--- config.mk ---
export PLATFORM = ihp-sg13g2
export DESIGN_NAME = fetch_prefetch
export DESIGN_NICKNAME = d
export VERILOG_FILES = /design/src/rtl/rv32_fetch_pkg.sv /design/src/rtl/fetch_fifo.sv /design/src/rtl/fetch_prefetch.sv
export SDC_FILE = /design/constraint.sdc
export NUM_CORES = 1
export LEC_CHECK = 0
export ABC_AREA = 1
export BUFFER_PORTS_ARGS = -buffer_cell sg13g2_buf_2
export CAP_MARGIN = 20
export CORE_ASPECT_RATIO = 1.75
export CORE_MARGIN = 35
export CORE_UTILIZATION = 40
export DETAILED_ROUTE_END_ITERATION = 8
export PLACE_DENSITY_LB_ADDON = 0.2
export SYNTH_ARGS = -nofsm -noshare
export SYNTH_HDL_FRONTEND = slang
export SYNTH_SLANG_ARGS = --single-unit
export TNS_END_PERCENT = 20
--- constraint.sdc ---
create_clock -name clk_i -period 2.55 [get_ports clk_i]
set_input_delay 0.51 -clock clk_i [delete_from_list [all_inputs] [get_ports clk_i]]
set_output_delay 0.51 -clock clk_i [all_outputs]
set_load 0.005 [all_outputs]
--- src/rtl/rv32_fetch_pkg.sv ---
// rtl/rv32_fetch_pkg.sv - shared widths, defaults and buffer entry type for the RV32 fetch unit
package rv32_fetch_pkg;

   localparam int unsigned INSTR_W          = 32;
   localparam int unsigned XLEN_DEFAULT     = 32;
   localparam int unsigned ILEN_BYTES       = 4;
   localparam logic [31:0] RESET_PC_DEFAULT = 32'h0000_0000;

   typedef struct packed {
      logic [XLEN_DEFAULT-1:0] pc;
      logic [INSTR_W-1:0]      instr;
   } fetch_entry_t;

endpackage

--- src/rtl/fetch_fifo.sv ---
// rtl/fetch_fifo.sv - DEPTH-entry synchronous FIFO of fetch entries; flush beats push and pop
module fetch_fifo
   import rv32_fetch_pkg::*;
#(
   parameter int unsigned DEPTH   = 4,
   parameter type         entry_t = fetch_entry_t
) (
   input  logic                     clk_i,
   input  logic                     rst_i,
   input  logic                     flush_i,
   input  logic                     push_i,
   input  entry_t                   push_data_i,
   input  logic                     pop_i,
   output entry_t                   head_o,
   output logic                     full_o,
   output logic                     empty_o,
   output logic [$clog2(DEPTH):0]   count_o
);

   localparam int unsigned AW = $clog2(DEPTH);
   typedef logic [AW:0] cnt_t;

   entry_t        mem_q [DEPTH];
   logic [AW-1:0] wr_ptr_q;
   logic [AW-1:0] rd_ptr_q;
   cnt_t          count_q;
   logic          do_push;
   logic          do_pop;

   assign do_push = push_i && !flush_i;
   assign do_pop  = pop_i && !flush_i && (count_q != '0);

   always_ff @(posedge clk_i or posedge rst_i) begin
      if (rst_i) begin
         wr_ptr_q <= '0;
         rd_ptr_q <= '0;
         count_q  <= '0;
      end else if (flush_i) begin
         wr_ptr_q <= '0;
         rd_ptr_q <= '0;
         count_q  <= '0;
      end else begin
         if (do_push) wr_ptr_q <= wr_ptr_q + 1'b1;
         if (do_pop)  rd_ptr_q <= rd_ptr_q + 1'b1;
         count_q <= count_q + cnt_t'(do_push) - cnt_t'(do_pop);
      end
   end

   // Storage carries no reset; the read side is qualified by empty_o.
   always_ff @(posedge clk_i) begin
      if (do_push) mem_q[wr_ptr_q] <= push_data_i;
   end

   assign head_o  = mem_q[rd_ptr_q];
   assign full_o  = (count_q == cnt_t'(DEPTH));
   assign empty_o = (count_q == '0);
   assign count_o = count_q;

endmodule

--- src/rtl/fetch_prefetch.sv ---
// rtl/fetch_prefetch.sv - RV32 fetch unit with in-order prefetch buffer and redirect flush
// Optional stall counter port built when FETCH_PERF_EN is defined.
module fetch_prefetch
   import rv32_fetch_pkg::*;
#(
   parameter int unsigned     XLEN     = 32,
   parameter int unsigned     DEPTH    = 4,
   parameter logic [XLEN-1:0] RESET_PC = XLEN'(RESET_PC_DEFAULT)
) (
   input  logic                 clk_i,
   input  logic                 rst_i,
   input  logic                 redirect_i,
   input  logic [XLEN-1:0]      redirect_pc_i,
   output logic                 imem_req_o,
   output logic [XLEN-1:0]      imem_addr_o,
   input  logic                 imem_gnt_i,
   input  logic                 imem_rvalid_i,
   input  logic [INSTR_W-1:0]   imem_rdata_i,
   output logic                 instr_valid_o,
   output logic [INSTR_W-1:0]   instr_o,
   output logic [XLEN-1:0]      instr_pc_o,
   input  logic                 instr_ready_i
`ifdef FETCH_PERF_EN
   ,
   output logic [31:0]          fetch_stall_cnt_o
`endif
);

   localparam int unsigned CW = $clog2(DEPTH) + 1;
   typedef logic [CW-1:0] cnt_t;
   typedef logic [CW:0]   sum_t;

   typedef struct packed {
      logic [XLEN-1:0]    pc;
      logic [INSTR_W-1:0] instr;
   } entry_t;

   logic [XLEN-1:0] pc_q;
   logic [XLEN-1:0] rsp_pc_q;
   cnt_t            outstanding_q;
   cnt_t            discard_q;

   cnt_t            fifo_count;
   logic            fifo_full;
   logic            fifo_empty;
   logic            fifo_push;
   logic            fifo_pop;
   entry_t          fifo_head;
   entry_t          push_entry;

   logic            rsp_seen;
   logic            issue_ok;
   logic            accept;
   logic [XLEN-1:0] redirect_base;

   // A response with nothing outstanding is a stray and is ignored outright.
   assign rsp_seen      = imem_rvalid_i && (outstanding_q != '0);
   assign issue_ok      = (sum_t'(fifo_count) + sum_t'(outstanding_q)) < sum_t'(DEPTH);
   assign imem_req_o    = !redirect_i && issue_ok;
   assign imem_addr_o   = pc_q;
   assign accept        = imem_req_o && imem_gnt_i;
   assign redirect_base = redirect_pc_i & ~XLEN'(3);

   assign fifo_push       = rsp_seen && (discard_q == '0) && !redirect_i;
   assign instr_valid_o   = !fifo_empty && !redirect_i;
   assign fifo_pop        = instr_valid_o && instr_ready_i;
   assign push_entry.pc    = rsp_pc_q;
   assign push_entry.instr = imem_rdata_i;

   assign instr_o    = fifo_empty ? '0 : fifo_head.instr;
   assign instr_pc_o = fifo_empty ? RESET_PC : fifo_head.pc;

   always_ff @(posedge clk_i or posedge rst_i) begin
      if (rst_i) begin
         pc_q          <= RESET_PC;
         rsp_pc_q      <= RESET_PC;
         outstanding_q <= '0;
         discard_q     <= '0;
      end else if (redirect_i) begin
         pc_q          <= redirect_base;
         rsp_pc_q      <= redirect_base;
         outstanding_q <= outstanding_q - cnt_t'(rsp_seen);
         discard_q     <= outstanding_q - cnt_t'(rsp_seen);
      end else begin
         if (accept) pc_q <= pc_q + XLEN'(ILEN_BYTES);
         outstanding_q <= outstanding_q + cnt_t'(accept) - cnt_t'(rsp_seen);
         if (rsp_seen) begin
            if (discard_q != '0) discard_q <= discard_q - 1'b1;
            else                 rsp_pc_q  <= rsp_pc_q + XLEN'(ILEN_BYTES);
         end
      end
   end

   fetch_fifo #(
      .DEPTH   (DEPTH),
      .entry_t (entry_t)
   ) u_fifo (
      .clk_i       (clk_i),
      .rst_i       (rst_i),
      .flush_i     (redirect_i),
      .push_i      (fifo_push),
      .push_data_i (push_entry),
      .pop_i       (fifo_pop),
      .head_o      (fifo_head),
      .full_o      (fifo_full),
      .empty_o     (fifo_empty),
      .count_o     (fifo_count)
   );

   // The credit rule on imem_req_o must make this unreachable.
   assert property (@(posedge clk_i) disable iff (rst_i) !(fifo_push && fifo_full));

`ifdef FETCH_PERF_EN
   always_ff @(posedge clk_i or posedge rst_i) begin
      if (rst_i) begin
         fetch_stall_cnt_o <= '0;
      end else if (instr_ready_i && !instr_valid_o && !redirect_i &&
                   (fetch_stall_cnt_o != 32'hFFFF_FFFF)) begin
         fetch_stall_cnt_o <= fetch_stall_cnt_o + 32'd1;
      end
   end
`endif

endmodule
# Word-level counts from Yosys, hierarchy flattened

Memory sizes are Yosys's and may differ from the RTL's.
Index checks and enable logic that the tools add are counted.

Logic and storage cells: 63
Output and inout port bits: 98
Memories kept: 1
Bits in registers: 77
Memory bits (writable): 256

Reductions and logical operators: 24
Add/subtract/negate cells: 11
Equality and inequality tests: 1
Muxes and demuxes: 18
Magnitude comparators: 1

Memory list:

| memory       | words | width | read ports | clocked after Yosys merged registers in | wr ports | RTL line         | RTL |
|---|---|---|---|---|---|---|---|
| u_fifo.mem_q | 4     | 64    | 1          | 0                                       | 1        | fetch_fifo.sv:23 | `entry_t mem_q [DEPTH];` |

Operators by type and width:

| operator              | number |
|---|---|
| $mux 32               | 7 |
| $add 32x3->32 const B | 2 |
| $mux 3                | 5 |
| $logic_and 1x1->1     | 10 |
| $reduce_bool 2->1     | 5 |
| $reduce_bool 3->1     | 3 |
| $sub 3x1->3           | 3 |
| $mux 2                | 4 |
| $add 3x1->3           | 2 |
| $logic_not 3->1       | 2 |
| $add 2x1->2 const B   | 2 |
| $add 3x3->4           | 1 |
| $lt 4x3->1 const B    | 1 |
| $reduce_and 2->1      | 2 |
| $sub 3x1->3 const B   | 1 |
| $logic_not 1->1       | 2 |
| $mux 1                | 2 |
| $ne 2x2->1 const B    | 1 |

# Longest topological paths before layout

Gate-level depths: netlist (run 1).

Depth after elaboration: 8
Gate-level depth with buffers: 18

# Modules after synthesis

Synthesis (run 1) repeated with hierarchy kept, for this count alone.

Cell total of the unflattened synthesis: 1873
Area total of the unflattened synthesis: 29338.2 um^2

Modules (own cells, without submodules):

| module         | instances | cells an instance | area each (um^2) | seq. area each (um^2) |
|---|---|---|---|---|
| fetch_fifo     | 1         | 1310              | 21783.1          | 12884.1 |
| fetch_prefetch | 1         | 563               | 7555.2           | 3233.3 |

# Worst setup path after synthesis (run 1)

Ideal clock, no wire load.

Path kind: reg2reg
From: register pc_q[2], in the netlist imem_addr_o[2]
To: register pc_q[30], in the netlist imem_addr_o[30]
Arrival time: 2.087 ns
Buffers on the path: 4
Library setup time: 0.128 ns
Stages on the path, launching flop included: 18
Data required time: 2.422 ns
Slack: 0.335 ns
Cells stage by stage: dfrbpq_1 -> nand3_1 -> buf_2 -> nor3_2 -> nand4_1 -> nor3_2 -> nand4_1 -> buf_2 -> nor3_2 -> nand4_1 -> buf_2 -> nor3_2 -> nand4_1 -> buf_2 -> nor3_2 -> nand2_1 -> xor2_1 -> o21ai_1

Cells in the longest elaborated chain, start to end: 3

Ends and longest elaborated chain:

| item                     | RTL line             | RTL |
|---|---|---|
| start: declaration       | fetch_prefetch.sv:38 | `logic [XLEN-1:0] pc_q;` |
| start signal: assignment | fetch_prefetch.sv:80 | `pc_q <= redirect_base;` |
| start signal: assignment | fetch_prefetch.sv:85 | `if (accept) pc_q <= pc_q + XLEN'(ILEN_BYTES);` |
| $add 32x3->32            | fetch_prefetch.sv:85 |  |
| $mux 32                  | fetch_prefetch.sv:85 |  |
| $mux 32                  | fetch_prefetch.sv:79 | `end else if (redirect_i) begin` |

Every way passes these cells. The select of a mux whose other input is x is not followed.
A chain may end at the register's enable or synchronous reset.

# Worst setup path in the final report (run 1)

Ends and elaborated chain as after synthesis.

==> metrics.cfg, run 1 <==
[status]
result_of_the_run = completed

[clocking]
tritoncts = built
holdBufCountCts = 0
depth_of_the_cts_h_tree = 3
clock_path_buffers = 3
cts_made_buffers = 50
worst_setup_hold_path_clk_slew_ps = 30
insertion_delay_ps = 280
root_buffer = sg13g2_buf_16
clock_sink_count = 321

[floorplan]
floorplan.die.width_microns = 271
die_h_microns = 422
core_sq_mm = 0.0699
num_io_pins = 168
start_util = 0.406
floorplan.die_area_sq_mm = 0.115
well_tap_count = 0
placement_rows = 92

[global_routing]
initial_antenna_violation_count = 0
grt_remaining_overflow = 0
first_global_vias = 13800
largest_net_degree_at_the_start_of_global_routing = 9
global_route.usage.total = 0.0681
wire_length_of_the_first_global_routing_pass_mm = 92.5

[sta]
report.final.setup_viol = 0
finalCritPeriodShare = 0.921
rsz0062_at_grt = true
worstMarginPinSlew_ps = 351
hold_viol = 0
worst_clock_skew_ps = 10.1
final-max-slew-violation-count = 0
achievable-frequency_ghz = 0.426
fanout_violations = 0
slew_headroom = 0.860
smallest_hold_slack_ps = 283
period_needed_ps = 2350

[final_layout]
finish.net_count = 2488
antenna-diode-count = 0
final_cells = 2425
layout-drive-gt1-share = 0.108
area_growth_pct = 24.3
layout_commonest_cell = sg13g2_o21ai_1
most-common-layout-cells = 365 x sg13g2_o21ai_1, 325 x sg13g2_nand2_1, 321 x sg13g2_dfrbpq_1

[synth]
ys_ff_latch = 321
synthDominantCellAreaShare = 0.554
synth.area.top_cells = sg13g2_dfrbpq_1 55%, sg13g2_o21ai_1 12%, sg13g2_nand2_1 8.3%
synth.yosys.warnings = 1
synthDominantAreaCellType = sg13g2_dfrbpq_1
synth_sequential_area_ratio = 0.554
synth_cell_types = 25
syn_avg_cell_area_sq_um = 15.4
syn_area_sq_mm = 0.0284
post_synth_inst_count = 1840

[setup_path]
critical_path_class = flop to flop
startpoint_type = flop
setup.reg_to_reg.worst_slack_ps = 200
worst_setup_path_end_kind = flop
crit_path_required_time_ps = 2690
worst-endpoint-arrival_ps = 2490
reg2regPathDepth = 16
critical_path.max_fanout = 6

[power_and_ir_drop]
share_of_power_burned_in_the_clock_network = 0.275
power_frac_seq = 0.506
cell_internal_pwr_mw = 13.4
power.net_switching_mw = 4.31
powerDensity_mw_per_mm2 = 503
switching_share = 0.243
vdd_drop_max_uv = 12000
combPwrFrac = 0.220
leakage_nw = 2350

[route]
avgViaCountPerCell = 5.60
pre_repair_dr_iteration_count = 4
via_count = 13600
antenna_left = 0
post_route_drc = 0
wl_per_cell_microns = 24.8
dr.first_iter.drc_count = 606
drt-total-wl_mm = 60.2

[place]
placed_cells_incl_taps = 2361
detailed_place_hpwl_mm = 47.4
gp_routability_congestion = 0.525
port-buffer-count = 161

[min_path]
cell_depth_of_the_worst_min_delay_path = 2
worst_hold_path_type = flop to flop

[flow_run]
cap_violations = 0

## layer usage
layer / track usage / wire length, microns
Metal2: 0.172 / 32700
Metal5: 0 / 0
Metal3: 0.107 / 26400
Metal4: 0 / 1160
## layout make-up
type	count	area [sq um]
fillers	4097	34700
inverters	164	893
multi-input cells	1219	10800
flip-flops and latches	321	15700
tie cells	252	1830
clock inverters	1	5.44
clock buffers	58	2630
repair buffers	410	3390
## kinds of logic after synthesis
group / share of synthesized area
other: 0.000512
and+or+nand+nor: 0.185
buffers and inverters: 0.0660
DFF: 0.554
AOI/OAI and AO/OA: 0.183
xor gates and xnor gates: 0.0118
## power by group through the flow
stage | logic (mW) | registers, mW | clock network, mW
2_1_floorplan | 2.43 | 8.87 | 0
3_3_place_gp | 3.91 | 8.97 | 0
3_5_place_dp | 3.97 | 9.01 | 0
4_1_cts | 4.00 | 8.96 | 4.94
5_1_grt | 4.46 | 9.05 | 5.13
6_report | 3.89 | 8.96 | 4.87
## worst max-delay path, stage by stage, from the launching register on
cell and delay, ps:
sg13g2_dfrbpq_1 230, sg13g2_nand3_1 150, sg13g2_nor3_2 140, sg13g2_nand4_1 150, sg13g2_buf_4 120, sg13g2_nor3_2 110
sg13g2_nand4_1 110, sg13g2_buf_2 110, sg13g2_nor3_2 110, sg13g2_nand4_1 180, sg13g2_nor3_2 140, sg13g2_nand4_1 110
sg13g2_buf_2 110, sg13g2_nor3_2 130, sg13g2_nand2_1 110, sg13g2_xor2_1 120, sg13g2_o21ai_1 80
## flip-flops by register name, summed over array words and instances, names as in the netlist
signal	count
u_fifo.mem_q	248
outstanding_q	3
u_fifo.wr_ptr_q	2
u_fifo.rd_ptr_q	2
imem_addr_o	30
rsp_pc_q	30
discard_q	3
u_fifo.count_o	3
## synthesized netlist by cell type
cell type,number
sg13g2_a22oi_1,41
sg13g2_nand4_1,15
sg13g2_nor3_2,10
sg13g2_nor2_1,25
sg13g2_a21oi_1,151
sg13g2_tielo,1
sg13g2_or2_1,1
sg13g2_xnor2_1,16
sg13g2_nand3b_1,3
sg13g2_dfrbpq_1,321
sg13g2_a21o_1,4
sg13g2_nand3_1,107
sg13g2_tiehi,1
sg13g2_xor2_1,7
sg13g2_buf_1,130
sg13g2_inv_1,164
sg13g2_nand2b_1,134
sg13g2_and3_1,1
sg13g2_nand2_1,325
sg13g2_o21ai_1,365
sg13g2_nor2b_1,2
sg13g2_nor3_1,9
sg13g2_buf_2,4
sg13g2_nand2_2,1
sg13g2_and2_1,2
## worst paths after layout
check / start / end
min in group asynchronous: rst_i / imem_addr_o[5]$_DFFE_PP0P_
worst min-delay path: u_fifo.mem_q[1][28]$_DFFE_PP_ / u_fifo.mem_q[1][28]$_DFFE_PP_
max in group asynchronous: rst_i / u_fifo.count_o[2]$_DFF_PP0_
worst max-delay path: imem_addr_o[2]$_DFFE_PP0P_ / imem_addr_o[30]$_DFFE_PP0P_
worst max register to register: imem_addr_o[2]$_DFFE_PP0P_ / imem_addr_o[30]$_DFFE_PP0P_
worst min register to register: u_fifo.mem_q[1][28]$_DFFE_PP_ / u_fifo.mem_q[1][28]$_DFFE_PP_
## timing repair
item                                   in CTS  in global routing
gates resized for setup                     0                  2
setup endpoints to repair                   0                  9
setup buffers                               0                  5
endpoints found under the hold margin       0                  0
## metrics by stage
step | instance area [sq um] | setup TNS [ps] | power [mW] | setup WS [ps] | util
final | 35200 | 0 | 17.7 | 202 | 0.504
after floorplan | 30200 | 0 | 11.3 | 335 | -
after detailed placement | 32500 | 0 | 13.0 | 107 | 0.465
after global routing | 35200 | -128 | 18.6 | -32.4 | 0.504
after global placement | 32500 | 0 | 12.9 | 152 | 0.465
after CTS | 35200 | 0 | 17.9 | 90.5 | 0.503
Note: power is estimated with default switching activity, not from simulation.
==> inputs of run 2 (changes only) <==
--- a/config.mk
+++ b/config.mk
@@ -13,6 +13,7 @@
 export CORE_UTILIZATION = 40
 export DETAILED_ROUTE_END_ITERATION = 8
 export PLACE_DENSITY_LB_ADDON = 0.2
+export RECOVER_POWER = 50
 export SYNTH_ARGS = -nofsm -noshare
 export SYNTH_HDL_FRONTEND = slang
 export SYNTH_SLANG_ARGS = --single-unit
==> run 2 against run 1 <==
Net effect: count of clock-buffer cells in the layout is the same; critical path type unchanged; final cell count is the same; sequential share of layout area grew 0.071 points; hold slack gained 0.61 ps; critical path depth is the same; global-route usage is the same; non-clock buffer count is the same; combinational power is essentially flat; largest cell class unchanged; register-to-register slack is essentially flat; core utilization shrank 0.080 points; highest routed layer unchanged; first-iteration DRC count shrank 5.4%; final area shrank 0.16%.
==> metrics.cfg, run 2 (same netlist as run 1, synthesis figures left out) <==
[setup_path]
cpPeakStageDelay_ps = 230  ; about the same
crit_slowest_cell = sg13g2_dfrbpq_1
worst-endpoint-arrival_ps = 2490  ; about the same
startpoint_type = flop
critical_path.max_fanout = 6  ; unchanged
critical_path_class = flop to flop
path_cells = nand3_1, nor3_2, nand4_1, buf_4, nor3_2, nand4_1, buf_2, nor3_2, nand4_1, nor3_2, nand4_1, buf_2, nor3_2, nand2_1, xor2_1, o21ai_1
crit_path_required_time_ps = 2700  ; about the same
crit_top_cell = sg13g2_nor3_2
worst_setup_path_end_kind = flop

[global_routing]
first_global_vias = 13800  ; unchanged
global_route.usage.total = 0.0681  ; unchanged
wire_length_of_the_first_global_routing_pass_mm = 92.5  ; unchanged
largest_net_degree_at_the_start_of_global_routing = 9  ; unchanged
grt_remaining_overflow = 0  ; unchanged
initial_antenna_violation_count = 0  ; unchanged

[power_and_ir_drop]
leakage_nw = 2350  ; about the same
power.net_switching_mw = 4.31  ; about the same
power_frac_seq = 0.506  ; about the same
vdd_drop_max_uv = 12000  ; -0.34%
cell_internal_pwr_mw = 13.4  ; -0.16%
powerDensity_mw_per_mm2 = 503  ; about the same
combPwrFrac = 0.219  ; about the same
totalPowerFinal_mw = 17.7  ; -0.10%
switching_share = 0.243  ; +0.000439
share_of_power_burned_in_the_clock_network = 0.275  ; about the same

[final_layout]
largest_register_ffs = 248  ; unchanged
layout-drive-gt1-share = 0.0953  ; -0.0128
finish.net_count = 2488  ; unchanged
largest_register = u_fifo.mem_q
area_growth_pct = 24.1
finalInstanceArea_sq_mm = 0.0352  ; -0.16%
most-common-layout-cells = 365 x sg13g2_o21ai_1, 325 x sg13g2_nand2_1, 321 x sg13g2_dfrbpq_1
antenna-diode-count = 0  ; unchanged
layout_commonest_cell = sg13g2_o21ai_1

[floorplan]
core_sq_mm = 0.0699  ; unchanged
well_tap_count = 0  ; unchanged
start_util = 0.406  ; unchanged
die_h_microns = 422  ; unchanged
floorplan.die_area_sq_mm = 0.115  ; unchanged
floorplan.die.width_microns = 271  ; unchanged
num_io_pins = 168  ; unchanged
placement_rows = 92  ; unchanged

[route]
wirelength_metal2_mm = 32.7  ; +0.25%
post_route_drc = 0  ; unchanged
metal4WireLength_microns = 966  ; -17%
wl_per_cell_microns = 24.8  ; about the same
dr.first_iter.drc_count = 573  ; -5.4%
pre_repair_dr_iteration_count = 4  ; unchanged
avgViaCountPerCell = 5.62  ; +0.37%
route.top_layer_used = Metal4
metal3_wirelength_mm = 26.5  ; +0.30%
drt-total-wl_mm = 60.2  ; about the same
antenna_left = 0  ; unchanged
via_count = 13600  ; +0.37%

[sta]
slack_of_the_critical_path_ps = 202  ; +0.0710 ps
period_needed_ps = 2350  ; -0.0710 ps
achievable-frequency_ghz = 0.426  ; about the same
slew_headroom = 0.851  ; -0.00924
hold_viol = 0  ; unchanged
worst_clock_skew_ps = 9.89  ; -0.238 ps
final-max-slew-violation-count = 0  ; unchanged
smallest_hold_slack_ps = 284  ; +0.609 ps
finalCritPeriodShare = 0.921  ; about the same
rsz0062_at_grt = true
fanout_violations = 0  ; unchanged
setup_tns_ps = 0  ; unchanged
report.final.setup_viol = 0  ; unchanged
worstMarginPinSlew_ps = 374  ; +23.2 ps

[clocking]
cts_made_buffers = 50  ; unchanged
clock_path_buffers = 3  ; unchanged
worst_setup_hold_path_clk_slew_ps = 30  ; about the same
clock_sink_count = 321  ; unchanged
depth_of_the_cts_h_tree = 3  ; unchanged
root_buffer = sg13g2_buf_16
insertion_delay_ps = 280  ; about the same
tritoncts = built

[place]
dpl-instance-area_sq_mm = 0.0325  ; unchanged
post-place-ws_ps = 107  ; unchanged
port-buffer-count = 161  ; unchanged
gp_routability_congestion = 0.525  ; unchanged
detailed_place_hpwl_mm = 47.4  ; unchanged

[min_path]
worst_hold_path_type = flop to flop

[status]
result_of_the_run = completed

[flow_run]
cap_violations = 0  ; unchanged

[run 2: cell count changes in the layout (fill, tap and decap cells not counted)]
cell          delta
sg13g2_buf_1    +31
sg13g2_buf_2    -31
[run 2: critical path, delay by kind of cell (launching register included)]
kind,cells,cell delay [ps]
AOI/OAI and AO/OA,1,80
xor gates and xnor gates,1,120
buffers and inverters,3,340
DFF,1,230
and+or+nand+nor,11,1460
[run 2: area by class of cell]
cell class / instances / area, sq um
clock inverters: 1 / 5.44
tie cells: 252 / 1830
fillers: 4113 / 34800
inverters: 164 / 893
flip-flops and latches: 321 / 15700
repair buffers: 410 / 3340
multi-input cells: 1219 / 10800
clock buffers: 58 / 2630
[run 2: final timing paths]
path                                               start                            end  slack, ps  cells after the start
hold / removal             u_fifo.mem_q[1][28]$_DFFE_PP_  u_fifo.mem_q[1][28]$_DFFE_PP_        280                      2
setup reg to reg              imem_addr_o[2]$_DFFE_PP0P_    imem_addr_o[30]$_DFFE_PP0P_        200                     16
min in group asynchronous                          rst_i     imem_addr_o[5]$_DFFE_PP0P_        620                      2
max in group asynchronous                          rst_i       rsp_pc_q[19]$_DFFE_PP0P_       1400                      4
hold reg to reg            u_fifo.mem_q[1][28]$_DFFE_PP_  u_fifo.mem_q[1][28]$_DFFE_PP_        280                      2
setup / recovery              imem_addr_o[2]$_DFFE_PP0P_    imem_addr_o[30]$_DFFE_PP0P_        200                     16
[run 2: what timing repair did]
action,CTS,global route
gates resized for setup,0,2
endpoints found under the setup margin,0,9
hold buffers,0,0
setup buffers,0,5
[run 2: stage by stage]
stage,utilization,std cells
2_1_floorplan,-,2090
3_3_place_gp,0.465,2361
3_5_place_dp,0.465,2361
4_1_cts,0.503,2420
5_1_grt,0.503,2425
6_report,0.503,2425
[run 2: power by group through the flow]
stage / clock network (mW) / registers, mW / logic [mW]
final: 4.87 / 8.96 / 3.87
after floorplan: 0 / 8.87 / 2.43
after global placement: 0 / 8.97 / 3.91
after global routing: 5.13 / 9.05 / 4.43
after detailed placement: 0 / 9.01 / 3.97
after CTS: 4.94 / 8.96 / 4.00
[run 2: layer usage]
metal   track usage  vias up
Metal5            0        -
Metal4            0        0
Metal3        0.107      174
Metal2        0.172     6161
Metal1            -     7295
